--- config.mk ---
export PLATFORM = ihp-sg13g2
export DESIGN_NAME = wb_trace_buffer
export DESIGN_NICKNAME = d
export VERILOG_FILES = /design/src/rtl/wb_trace_buffer.sv
export SDC_FILE = /design/constraint.sdc
export NUM_CORES = 1
export LEC_CHECK = 0
export BUFFER_PORTS_ARGS = -buffer_cell sg13g2_buf_4
export CAP_MARGIN = 5
export CORE_ASPECT_RATIO = 1.1
export CORE_UTILIZATION = 55
export DETAILED_ROUTE_END_ITERATION = 6
export PLACE_DENSITY = 0.75
export REMOVE_ABC_BUFFERS = 1
export SLEW_MARGIN = 10
export SYNTH_ARGS = -nofsm -noshare
export SYNTH_HDL_FRONTEND = slang
export SYNTH_SLANG_ARGS = --single-unit
export TNS_END_PERCENT = 10
--- constraint.sdc ---
create_clock -name clk -period 2 [get_ports clk]
set_input_delay 0.2 -clock clk [delete_from_list [all_inputs] [get_ports clk]]
set_output_delay 0.2 -clock clk [all_outputs]
set_load 0.1 [all_outputs]
--- src/rtl/wb_trace_buffer.sv ---
// wb_trace_buffer: snoops retiring WB-stage instructions into a circular
// buffer and streams each entry out as three 32-bit words (pc, ir, wdata).
// Capture runs freely once armed, or waits for a PC-match trigger first.
module wb_trace_buffer #(
    parameter int DEPTH = 16,
    parameter int AW    = $clog2(DEPTH)
) (
    input  logic          clk,
    input  logic          rst,
    input  logic          wb_valid,
    input  logic [31:0]   wb_pc,
    input  logic [31:0]   wb_ir,
    input  logic [31:0]   wb_wdata,
    input  logic          arm,
    input  logic          stop,
    input  logic          clear,
    input  logic          trig_en,
    input  logic [31:0]   trig_pc,
    output logic [31:0]   dout,
    output logic          dout_valid,
    input  logic          dout_ready,
    output logic          dout_last,
    output logic [AW:0]   level,
    output logic          overflow,
    output logic [15:0]   drop_cnt,
    output logic [1:0]    state
);

    typedef enum logic [1:0] {
        IDLE    = 2'd0,
        ARMED   = 2'd1,
        CAPTURE = 2'd2
    } state_t;

    localparam logic [AW:0] LEVEL_FULL = (AW+1)'(DEPTH);

    state_t        cur_state;
    logic [AW-1:0] wr_ptr;
    logic [AW-1:0] rd_ptr;
    logic [1:0]    wsel;

    logic [31:0] mem_pc [DEPTH];
    logic [31:0] mem_ir [DEPTH];
    logic [31:0] mem_wd [DEPTH];

    logic capture_cyc;
    logic full;
    logic push;
    logic drop;
    logic hshake;
    logic pop;

    assign state = cur_state;

    // Decide whether this cycle's retirement is recorded; clear and stop
    // both suppress it, and the trigger cycle itself is captured.
    always_comb begin
        capture_cyc = 1'b0;
        if (!clear && !stop && wb_valid) begin
            if (cur_state == CAPTURE)
                capture_cyc = 1'b1;
            else if (cur_state == ARMED && wb_pc == trig_pc)
                capture_cyc = 1'b1;
        end
    end

    // Full is judged on the registered level, so a pop in the same cycle
    // does not make room for the incoming capture.
    assign full = (level == LEVEL_FULL);
    assign push = capture_cyc && !full;
    assign drop = capture_cyc && full;

    // Stream handshake: a word transfers on a cycle where dout_valid and
    // dout_ready are both high; while dout_valid is high and dout_ready is
    // low, dout and dout_last hold (they depend only on registered state),
    // and dout_valid never drops until the word is taken or the buffer is
    // cleared.
    assign dout_valid = (level != '0);
    assign hshake     = dout_valid && dout_ready;
    assign pop        = hshake && (wsel == 2'd2);
    assign dout_last  = dout_valid && (wsel == 2'd2);

    // Word mux for the entry at the read pointer; forced to zero when empty.
    always_comb begin
        dout = 32'h0;
        if (dout_valid) begin
            case (wsel)
                2'd0:    dout = mem_pc[rd_ptr];
                2'd1:    dout = mem_ir[rd_ptr];
                2'd2:    dout = mem_wd[rd_ptr];
                default: dout = 32'h0;
            endcase
        end
    end

    // Entry storage; written only on an accepted push, never reset.
    always_ff @(posedge clk) begin
        if (push) begin
            mem_pc[wr_ptr] <= wb_pc;
            mem_ir[wr_ptr] <= wb_ir;
            mem_wd[wr_ptr] <= wb_wdata;
        end
    end

    // Capture FSM, pointers, word select, level and drop bookkeeping.
    always_ff @(posedge clk) begin
        if (rst || clear) begin
            cur_state <= IDLE;
            wr_ptr    <= '0;
            rd_ptr    <= '0;
            wsel      <= 2'd0;
            level     <= '0;
            overflow  <= 1'b0;
            drop_cnt  <= 16'h0;
        end else begin
            if (stop) begin
                cur_state <= IDLE;
            end else if (arm && cur_state == IDLE) begin
                cur_state <= trig_en ? ARMED : CAPTURE;
            end else if (cur_state == ARMED && capture_cyc) begin
                cur_state <= CAPTURE;
            end

            if (push)
                wr_ptr <= wr_ptr + 1'b1;

            if (hshake) begin
                if (wsel == 2'd2) begin
                    wsel   <= 2'd0;
                    rd_ptr <= rd_ptr + 1'b1;
                end else begin
                    wsel <= wsel + 2'd1;
                end
            end

            case ({push, pop})
                2'b10:   level <= level + 1'b1;
                2'b01:   level <= level - 1'b1;
                default: level <= level;
            endcase

            if (drop) begin
                overflow <= 1'b1;
                if (drop_cnt != 16'hFFFF)
                    drop_cnt <= drop_cnt + 16'h1;
            end
        end
    end

endmodule

[Yosys cells after proc, flatten, opt, wreduce, memory -nomap -nowiden]
Memories as Yosys holds them, arrays and structs flattened. A register that Yosys moved wholly into a read port is not among the register bits.
Cells that the tools add are included.
W data, S select, Z words.
Word-level totals
  register bits after elaboration: 34
  bits in writable memories: 1536
  bits of input ports: 136
  output and inout port bits: 58
  word-level logic and storage cells: 65
  memories kept: 3
Memories
  mem_ir: words 16, bits a word 32, rd ports 1, clocked after memory_dff 1, write ports 1, line 43  | logic [31:0] mem_ir [DEPTH];
  mem_pc: words 16, bits a word 32, rd ports 1, clocked after memory_dff 1, write ports 1, line 42  | logic [31:0] mem_pc [DEPTH];
  mem_wd: words 16, bits a word 32, rd ports 1, clocked after memory_dff 1, write ports 1, line 44  | logic [31:0] mem_wd [DEPTH];
Operators by class
  $add $sub $neg: 6
  eq/ne operators: 9
  multiplexer cells: 18
  reduce and logical (&&, ||, !) cells: 22
Operators with widths (number)
  $pmux W32 S3: 1
  $eq A32 B32 Y1: 1
  $mux W32: 1
  $mux W4: 6
  $add A16 B1 Y16 const B: 1
  $ne A16 B16 Y1 const B: 1
  $logic_and A1 B1 Y1: 10
  $pmux W5 S2: 1
  $add A4 B1 Y4 const B: 2
  $mux W2: 4
  $eq A2 B1 Y1 const B: 3
  $eq A2 B2 Y1 const B: 3
  $add A5 B1 Y5 const B: 1
  $eq A5 B5 Y1 const B: 1
  $mux W1: 5
  $reduce_bool A5 Y1: 1
  $sub A5 B1 Y5 const B: 1
  $logic_not A2 Y1: 2
  $reduce_and A2 Y1: 2
  $reduce_bool A2 Y1: 2
  $logic_not A1 Y1: 3
  $add A2 B1 Y2 const B: 1
  $reduce_or A2 Y1: 1
  $logic_or A1 B1 Y1: 1

[Logic depth before layout (Yosys ltp)]
Gate-level depths: netlist (run 1).
  depth after elaboration: 8
  mapped depth: 15

[Worst setup path after synthesis (run 1)]
No wires, ideal clock.
  path type: reg-to-reg
  start point: reg drop_cnt[0]
  end point: reg drop_cnt[5]
  library setup time: 0.126 ns
  arrival: 1.889 ns
  data required time: 1.874 ns
  slack: -0.015 ns
  cell stages (with the launch flop): 14
  period minus slack after synthesis: 2.015 ns
  cell sequence: dfrbpq_1 > buf_2 > and4_1 > buf_1 > and4_1 > buf_1 > and4_1 > buf_1 > and2_1 > a221oi_1 > buf_1 > buf_2 > a21o_1 > a21oi_1
Between the ends
  word-level cells in the longest chain between the ends: 2
  elaborated cells between the ends (all ways): 3
  classes of those cells: 1 x add/sub; 1 x eq/ne; 1 x reduce/logical
Ends and longest elaborated chain
  from (decl): line 25  | output logic [15:0] drop_cnt,
  from (signal assigned): line 145  | drop_cnt <= drop_cnt + 16'h1;
  branches (longest 2 deep; another with $add A16 B1 Y16)
Several ways; the timed one is not identified.
A chain may end at the register's enable or synchronous reset.

==> run summary, run 1 <==
=====================================================================================
WL per Instance                                                              36.34 um
Area growth syn-to-layout                                                      26.88%
Final setup skew                                                           0.01799 ns
Overall track demand over capacity in global routing                           11.51%
Parity-gate share of the synthesized area counting xor and xnor cells         0.4409%
Hold Slack                                                                  0.1127 ns
Fin. max-slew vios                                                                  0
Metal2 track demand over resource                                              27.46%
H-tree depth                                                                        5
Metal3 Track Usage GR                                                          19.18%
Critical Path AT                                                              2.04 ns
Post-Route WL                                                               257200 um
Leakage component of the power                                                6117 nW
Largest family of logic cells by synthesized area                        multiplexers
Placed inst area                                                          155200 um^2
Total negative slack                                                        -7.939 ns
Via count                                                                       42500
Type of the setup path with the least slack                              register to primary output
Total power after layout                                                     72.37 mW
First DRT Iteration DRCs                                                         1901
Via density per instance                                                        6.005
Antenna Diode Count                                                                 0
Most frequent standard cell in the layout excluding fill and tap cells   sg13g2_tiehi
Number of buffers created by CTS                                                  246
Largest cells by area after synthesis                                    sg13g2_dfrbpq_1 57%, sg13g2_mux2_1 21%, sg13g2_mux4_1 14%, sg13g2_buf_16 2.0%, sg13g2_buf_1 1.7%
Yosys top cell area share                                                      57.13%
Capturing element type of the critical path                              primary output
Number of rows created at floorplan                                               137
Count of non-filler cells in the finished layout                                 7077
Post-route DRC                                                                      0
Final core area utilization                                                    70.08%
Number of max-fanout violations in the final report                                 1
CP max FO                                                                           8
Horizontal die dimension                                                     507.3 um
Antenna violation net count after detailed routing                                  0
Max Root-Sink Buffers                                                               4
Routing usage on Metal4                                                      0.03062%
Post-synthesis register bit count                                                1574
Portion of the post-synthesis area used by sequential elements                 57.13%
Cell type of the slowest stage on the worst timing path                  sg13g2_mux4_1
TAP cells                                                                           0
TritonRoute pass-1 iters                                                            5
Placeable core region                                                     244300 um^2
GRT busiest layer                                                              Metal2
Estimated wirelength of the detail-placed design                            193400 um
Worst-path cell chain                                                    buf_16 > buf_16 > buf_16 > buf_1 > mux4_1 > mux4_1 > mux2_1 > o21ai_1 > inv_1 > buf_8
Vias in the first global route                                                  46970
Effective utilization at floorplan                                             55.24%
Failing checks                                                           max-fanout violations, negative setup slack
Boundary Pins                                                                     194
Slew of the pin with the lowest slew margin                                 0.5089 ns
Most used cells in the layout excluding fill and tap cells               1574 x sg13g2_tiehi, 1569 x sg13g2_mux2_1, 1569 x sg13g2_dfrbpq_1, 480 x sg13g2_mux4_1, 377 x sg13g2_buf_1
Setup-violating endpoint count in the final report                                135
Required time of the critical path                                            1.80 ns
Achievable Freq                                                            0.4469 GHz
Root buffer cell                                                         sg13g2_buf_16
Peak supply drop                                                             11.38 mV
Pre-CTS worst setup slack                                                  -0.4879 ns
Final Cell Area                                                           171200 um^2
Number of distinct library cells after synthesis                                   34
Count of mapped cells out of synthesis                                           4552
Average cell area after synthesis                                          29.65 um^2
Number of antenna violations at the first check in global routing                   1
Die footprint                                                             281300 um^2
Run status                                                               finished, violations left
Top_reg_cell synth                                                       sg13g2_dfrbpq_1
Final critical-path setup slack                                            -0.2374 ns
Count of buffers from port buffering                                              193
Count of warnings emitted by yosys                                                  1
Period utilisation layout                                                      111.9%
Area fraction in compound gates after synthesis                               0.7246%
Number of max-cap violations                                                        0
Netlist area before placement                                             135000 um^2
Power Dens Cells                                                         422.6 nW/um^2
Clock tree from TritonCTS                                                       built
Final hold violation count                                                          0
GP Congestion                                                                  0.4830
Startpoint kind of the worst setup timing path                               register
Global-route wire length before repair                                      378200 um
Clk sink count                                                                   1574
Placed Cells                                                                     6684
Post-layout net count                                                            7209
Path class of the lowest-slack min-delay path                            primary input to register
Die Height                                                                   554.6 um
Worst slew margin                                                              79.70%
Share of cells above drive strength 1                                          14.95%
Global-route congestion overflow total                                              0
Multiplexer share of the synthesized area                                      34.71%
Maximum number of pins on one net before global-route repair                       17
Cell accounting for the most synthesized area                            sg13g2_dfrbpq_1
Setup repair after global routing missed its margin                              true
Highest cell delay on the worst timing path                                   0.24 ns
Clock latency on the worst-skew pair                                          0.45 ns
Most repeated library cell on the critical path                          sg13g2_buf_16
Share of synthesized cell area in and, or, nand and nor gates                  1.346%
Period minus WS final                                                        2.237 ns
Clock slew seen by the registers of the worst setup and hold paths            0.03 ns
=====================================================================================
==> cell usage after synthesis, drive strengths merged, types with 4 or more instances <==
library cell  number
mux4             480
xor2              27
nor4              14
buf              539
a21oi             53
nor2              32
inv               46
and2              17
and4              13
nand2b             6
nor2b              8
nand4             14
mux2            1574
xnor2             14
nand2             46
a21o               8
dfrbpq          1574
o21ai             37
and3               4
nor3              11
nand3             23
==> power breakdown <==
| part | internal (mW) | total (mW) | switching, mW |
|---|---|---|---|
| clock network | 18.2 | 27.6 | 9.39 |
| logic | 0.751 | 1.78 | 1.03 |
| registers | 42.9 | 42.9 | 0.0588 |
==> per-layer routing <==
metal,wire length [um],share of wire [%]
Metal5,169,0.066
Metal4,3087,1.2
Metal3,116400,45
Metal2,137500,53
==> cells by family (layout without fill, tap and decap cells) <==
kind of cell	count (synthesis)	in the layout
mux	2054	2054
buf+inv	585	1537
compound gates	102	102
flops	1574	1574
xor+xnor	41	41
other cells	1	1574
simple gates	195	195
==> final timing paths <==
kind                                       to          from  depth (start not counted)  slack [ns]
worst max-delay path                 dout[21]      register                         10       -0.24
worst min-delay path            mem_pc[12][4]      wb_pc[4]                          3        0.11
worst max register to register  mem_pc[11][3]      state[0]                         13        0.01
worst min register to register   mem_wd[0][9]  mem_wd[0][9]                          1        0.31
==> layout make-up <==
class	count	area [um^2]
flip-flops and latches	1574	77120
multi-input cells	2392	50310
tie cells	1574	11420
clock inverters	1	7.258
repair buffers	1239	20730
clock buffers	251	11390
inverters	46	266.7
fillers	9468	73110
==> what timing repair did <==
item,in CTS,in global routing
endpoints found under the hold margin,223,13
hold buffers,84,5
setup buffers,16,39
setup endpoints to repair,180,991
pin swaps,14,20
resized for setup,184,125
==> flip-flops by register name, indices dropped and copies added (netlist names), named ones only <==
signal,flops
overflow,1
mem_wd,512
wr_ptr,4
state,2
rd_ptr,4
drop_cnt,16
level,5
mem_pc,512
wsel,2
mem_ir,512
==> critical path: cells and delay by family (launching register included) <==
kind                   cells  cell delay [ns]
buffers and inverters      6             0.59
AO/OA/AOI/OAI              1             0.19
multiplexers               3             0.57
flip-flops                 1             0.23
Note: power is estimated with default switching activity, not from simulation.
==> inputs of run 2 (changes only) <==
BUFFER_PORTS_ARGS = default   (was -buffer_cell sg13g2_buf_4)
DONT_BUFFER_PORTS = 1   (was default)
PLACE_DENSITY = 0.74   (was 0.75)
==> run 2 against run 1 <==
The run still ends with max-fanout violations, negative setup slack unresolved. Core utilization shrank 0.66 points. Critical endpoint is now dout[26]. Count of clock-buffer cells in the layout is the same. Clock skew shrank 0.0028 ns. Non-clock buffer count shrank 134. Combinational power shrank 9%. Final area shrank 0.95%. Power shrank 0.19%.
==> run summary, run 2 (synthesis gave the netlist of run 1 again) <==
=====================================================================================
Run status                                                               finished, violations left
Failing checks                                                           max-fanout violations, negative setup slack
Number of max-fanout violations in the final report                                 1   unchanged
Post-layout net count                                                            7075   -1.9%
Final critical-path setup slack                                            -0.2331 ns   +0.004349 ns
Post-route DRC                                                                      0   unchanged
Critical Path AT                                                              2.03 ns   about the same
Die Height                                                                   554.6 um   unchanged
Boundary Pins                                                                     194   unchanged
Most frequent standard cell in the layout excluding fill and tap cells   sg13g2_tiehi
First DRT Iteration DRCs                                                         1829   -3.8%
Peak supply drop                                                             15.84 mV   +39%
CP max FO                                                                           8   unchanged
Share of cells above drive strength 1                                          13.24%   -1.7 points
Number of rows created at floorplan                                               137   unchanged
GP Congestion                                                                  0.4762   -1.4%
Clk sink count                                                                   1574   unchanged
Reg2reg start                                                                state[0]
Achievable Freq                                                            0.4478 GHz   +0.19%
Maximum number of pins on one net before global-route repair                       17   unchanged
Reg-to-reg critical path endpoint                                        mem_ir[2][29]
Estimated wirelength of the detail-placed design                            186900 um   -3.4%
Worst reg2reg setup slack                                                     0.03 ns   +0.02 ns
Required time of the critical path                                            1.80 ns   about the same
Count of buffers from port buffering                                                0   -100%
Hold Slack                                                                  0.1225 ns   +0.009808 ns
Horizontal die dimension                                                     507.3 um   unchanged
Power Dens Cells                                                         425.8 nW/um^2   +0.76%
Most used cells in the layout excluding fill and tap cells               1574 x sg13g2_tiehi, 1571 x sg13g2_dfrbpq_1, 1570 x sg13g2_mux2_1, 480 x sg13g2_mux4_1, 389 x sg13g2_buf_16
Path class of the lowest-slack min-delay path                            primary input to register
WL per Instance                                                              37.98 um   +4.5%
Effective utilization at floorplan                                             55.24%   unchanged
TritonRoute pass-1 iters                                                            5   unchanged
TAP cells                                                                           0   unchanged
Biggest regs                                                             mem_ir (512), mem_pc (512), mem_wd (512)
H-tree depth                                                                        5   unchanged
Leakage component of the power                                                6208 nW   +1.5%
Final hold violation count                                                          0   unchanged
Cell depth of the worst flop-to-flop path                                          12   -1
Root buffer cell                                                         sg13g2_buf_16
Slew of the pin with the lowest slew margin                                 0.6317 ns   +0.1228 ns
Via density per instance                                                        6.049   +0.74%
Number of max-cap violations                                                        0   unchanged
Max Root-Sink Buffers                                                               4   unchanged
Post-Route WL                                                               263900 um   +2.6%
Worst min-delay path endpoint                                               rd_ptr[0]
Type of the setup path with the least slack                              register to primary output
Worst slew margin                                                              74.81%   -4.9 points
Cell depth of the worst min-delay path                                              2   -1
Pre-CTS worst setup slack                                                  -0.4995 ns   -0.01160 ns
Number of antenna violations at the first check in global routing                   8   +7
Fin. max-slew vios                                                                  0   unchanged
Final setup skew                                                           0.01517 ns   -0.002816 ns
Startpoint kind of the worst setup timing path                               register
Period minus WS final                                                        2.233 ns   -0.004349 ns
Placeable core region                                                     244300 um^2   unchanged
Hold Startpoint                                                                   rst
Overall track demand over capacity in global routing                           11.46%   -0.059 points
Setup repair after global routing missed its margin                              true
Number of buffers created by CTS                                                  246   unchanged
Global-route wire length before repair                                      373500 um   -1.2%
Capturing element type of the critical path                              primary output
Setup-violating endpoint count in the final report                                 32   -76%
Antenna violation net count after detailed routing                                  0   unchanged
Period utilisation layout                                                      111.7%   -0.22 points
Via count                                                                       42030   -1.1%
Area growth syn-to-layout                                                      25.67%
Vias in the first global route                                                  45280   -3.6%
Clock tree from TritonCTS                                                       built
Die footprint                                                             281300 um^2   unchanged
Total negative slack                                                        -5.070 ns   +2.870 ns
Global-route congestion overflow total                                              0   unchanged
Clock slew seen by the registers of the worst setup and hold paths            0.03 ns   about the same
Clock latency on the worst-skew pair                                          0.45 ns   about the same
=====================================================================================
==> run 2: critical path, cell delays in order (launching register included) <==
cell             delay [ns]
sg13g2_dfrbpq_2        0.23
sg13g2_buf_16          0.12
sg13g2_buf_16          0.09
sg13g2_buf_16          0.08
sg13g2_buf_16          0.08
sg13g2_mux4_1          0.24
sg13g2_mux4_1          0.20
sg13g2_mux2_1          0.12
sg13g2_o21ai_1         0.19
sg13g2_inv_1           0.10
sg13g2_buf_8           0.12
==> run 2: worst max path at each step <==
stage,to,depth (start not counted)
floorplan,dout[19],5
global placement,mem_pc[2][2],13
detailed placement,mem_wd[2][2],13
CTS,dout[28],10
global route,dout[0],11
finish,dout[26],10
==> run 2: where the power goes <==
part           total (mW)  internal [mW]  switching, mW
registers            42.9           42.9         0.0587
logic                1.62          0.618          0.999
clock network        27.7           18.2           9.41
total                72.2           61.7           10.5
==> run 2: repair_timing <==
| item | in CTS | in global routing |
|---|---|---|
| gates cloned | 0 | 0 |
| hold buffers | 103 | 0 |
| setup buffers | 15 | 69 |
| resized for setup | 150 | 204 |
| pin swaps | 9 | 15 |
| hold endpoints to repair | 1541 | 0 |
| endpoints found under the setup margin | 83 | 928 |
==> run 2: metal layers <==
layer	vias up	track usage [%]	wire length, um
Metal4	18	0.1371	3165
Metal5	-	0	133
Metal3	410	19.65	123200
Metal2	19700	26.53	137400
Metal1	21900	-	-
==> run 2: area by class of cell <==
class,count,area [um^2]
tie,1574,11420
clock buffer,251,11390
inverter,46,292.1
multi-input combinational,2392,50330
timing repair buffer,1105,19050
antenna,4,21.77
clock inverter,1,7.258
sequential,1574,77110
fill,9509,74730
==> run 2: stage by stage <==
step / std cells / instance area, um^2 / utilization (%) / power (mW)
6_report: 6947 / 169600 / 69.42 / 72.23
5_1_grt: 6943 / 169600 / 69.41 / 73.54
4_1_cts: 6672 / 165500 / 67.72 / 72.10
3_5_place_dp: 6302 / 150900 / 61.77 / 44.29
3_3_place_gp: 6300 / 150900 / 61.76 / 44.28
2_1_floorplan: 5586 / 139000 / - / 44.03
==> inputs of run 3 (changes only) <==
clock period = 2.7 ns   (was 2 ns; I/O delays follow)
==> run 3 against run 2 <==
Setup slack gained 0.39 ns. The flow finishes with violations (max-fanout violations). Power shrank 26%. Highest routed layer unchanged. Sequential power shrank 26%. Largest power group unchanged. Global-route usage shrank 0.20 points.
==> run summary, run 3 (synthesis gave the netlist of run 1 again) <==
=================================================================================
Final setup skew                                                       0.01811 ns   +0.002938 ns
Path class of the lowest-slack min-delay path                        primary input to register
Clk sink count                                                               1574   unchanged
Placeable core region                                                 244300 um^2   unchanged
Final hold violation count                                                      0   unchanged
Max Root-Sink Buffers                                                           4   unchanged
Global-route wire length before repair                                  366200 um   -2.0%
CP max FO                                                                       8   unchanged
Slew of the pin with the lowest slew margin                             0.6356 ns   +0.003844 ns
Final Cell Area                                                       160700 um^2   -5.3%
Peak supply drop                                                         27.10 mV   +71%
Worst-path cell chain                                                buf_16 > buf_1 > buf_2 > buf_1 > mux4_1 > mux4_1 > mux2_1 > o21ai_1 > inv_1 > buf_8
Count of buffers from port buffering                                            0   unchanged
Boundary Pins                                                                 194   unchanged
Maximum number of pins on one net before global-route repair                   17   unchanged
Clock latency on the worst-skew pair                                      0.45 ns   about the same
Setup repair after global routing missed its margin                          true
Number of rows created at floorplan                                           137   unchanged
Fin. max-slew vios                                                              0   unchanged
GP Congestion                                                              0.4687   -1.6%
Placed inst area                                                      146000 um^2   -3.3%
Sum of buffers and inverters on the critical path                               6   unchanged
Capturing element type of the critical path                          primary output
Via count                                                                   41580   -1.1%
Via density per instance                                                    6.133   +1.4%
Critical Path AT                                                          2.27 ns   +0.24 ns
Cell type of the slowest stage on the worst timing path              sg13g2_mux4_1
Horizontal die dimension                                                 507.3 um   unchanged
Number of buffers created by CTS                                              246   unchanged
Hold Slack                                                             0.09131 ns   -0.03123 ns
Area growth syn-to-layout                                                  19.05%
Number of max-cap violations                                                    0   unchanged
Run status                                                           finished, violations left
Clock tree from TritonCTS                                                   built
Global-route congestion overflow total                                          0   unchanged
Vias in the first global route                                              44770   -1.1%
Highest cell delay on the worst timing path                               0.28 ns   +0.04 ns
Worst slew margin                                                          74.65%   -0.15 points
Period minus WS final                                                    2.541 ns
Period utilisation layout                                                  94.11%
Die footprint                                                         281300 um^2   unchanged
Clock slew seen by the registers of the worst setup and hold paths        0.03 ns   about the same
Final core area utilization                                                65.76%   -3.7 points
Overall track demand over capacity in global routing                       11.26%   -0.20 points
Pre-CTS worst setup slack                                               0.1402 ns   +0.6397 ns
Biggest regs                                                         mem_ir (512), mem_pc (512), mem_wd (512)
Number of max-fanout violations in the final report                             1   unchanged
Post-route DRC                                                                  0   unchanged
Final critical-path setup slack                                         0.1590 ns   +0.3920 ns
Required time of the critical path                                        2.43 ns   +0.63 ns
TAP cells                                                                       0   unchanged
Power Dens Cells                                                     332.7 nW/um^2   -22%
Share of cells above drive strength 1                                      9.106%   -4.1 points
CP top delay family                                                  buffers and inverters
Number of antenna violations at the first check in global routing               9   +1
Achievable Freq                                                        0.3935 GHz
First DRT Iteration DRCs                                                     1781   -2.6%
Leakage component of the power                                            6470 nW   +4.2%
TritonRoute pass-1 iters                                                        4   -1
Estimated wirelength of the detail-placed design                        184000 um   -1.6%
Most used cells in the layout excluding fill and tap cells           1574 x sg13g2_mux2_1, 1574 x sg13g2_tiehi, 1572 x sg13g2_dfrbpq_1, 480 x sg13g2_mux4_1, 479 x sg13g2_buf_1
Startpoint kind of the worst setup timing path                           register
Type of the setup path with the least slack                          register to primary output
H-tree depth                                                                    5   unchanged
Die Height                                                               554.6 um   unchanged
WL per Instance                                                          38.10 um   +0.30%
Setup-violating endpoint count in the final report                              0   -100%
Effective utilization at floorplan                                         55.24%   unchanged
Post-layout net count                                                        6908   -2.4%
Antenna violation net count after detailed routing                              0   unchanged
Failing checks                                                       max-fanout violations
Post-Route WL                                                           258300 um   -2.1%
Root buffer cell                                                     sg13g2_buf_16
=================================================================================
[run 3: cell count changes in the layout (fill, tap and decap cells not counted), moves of 9 or more]
cell / before / now
sg13g2_buf_16: 389 / 253
sg13g2_buf_2: 111 / 170
sg13g2_buf_1: 376 / 479
sg13g2_buf_4: 168 / 100
sg13g2_a21oi_2: 10 / 1
sg13g2_buf_8: 209 / 86
sg13g2_inv_1: 35 / 46
sg13g2_a21oi_1: 43 / 52
[run 3: worst paths after layout]
kind	start	end	slack [ns]	cells past startpoint
max	register	dout[13]	0.16	10
min	rst	level[2]	0.09	3
max reg2reg	state[0]	mem_pc[11][7]	0.25	10
min reg2reg	mem_wd[4][5]	mem_wd[4][5]	0.31	1
[run 3: layer usage]
layer   global-route usage [%]  routed length, um
Metal2                   25.73             132200
Metal3                   19.59             122900
Metal4                 0.07436               2943
Metal5                 0.05054                254
[run 3: metrics by stage]
| stage | setup TNS (ns) | std cells | total power [mW] |
|---|---|---|---|
| after floorplan | -4434.86 | 5586 | 32.61 |
| after global placement | 0 | 6214 | 32.76 |
| after detailed placement | 0 | 6214 | 32.77 |
| after CTS | -0.08903 | 6567 | 53.36 |
| after global routing | -0.01629 | 6779 | 54.43 |
| final | 0 | 6780 | 53.45 |
[run 3: worst register-to-register path, stage by stage, from the launching register on]
cell and delay (ns):
sg13g2_dfrbpq_1 0.23, sg13g2_nor2b_1 0.33, sg13g2_nand2b_1 0.14, sg13g2_nor4_2 0.15, sg13g2_nand4_1 0.20, sg13g2_a21oi_2 0.23, sg13g2_buf_2 0.16, sg13g2_nand4_1 0.21
sg13g2_buf_2 0.24, sg13g2_buf_1 0.26, sg13g2_mux2_1 0.19
[run 3: cell type report]
class	instances	area, um^2
inverters	46	250.4
repair buffers	938	10240
clock inverters	1	7.258
tie cells	1574	11420
flip-flops and latches	1574	77110
multi-input cells	2392	50240
fillers	10300	83670
diodes	4	21.77
clock buffers	251	11390
[run 3: what timing repair did]
item                                    4_1_cts  5_1_grt
setup buffers                                 0        2
gates resized for setup                      15       13
cloned                                        0        0
pin swaps                                     0        0
endpoints found under the setup margin       32       30
hold buffers                                101        0
hold endpoints to repair                   1540        0
[run 3: where the power goes]
group	switching, mW	total (mW)	internal (mW)
logic	0.727	1.14	0.416
registers	0.0424	31.8	31.8
clock network	6.98	20.5	13.5
total	7.75	53.5	45.7
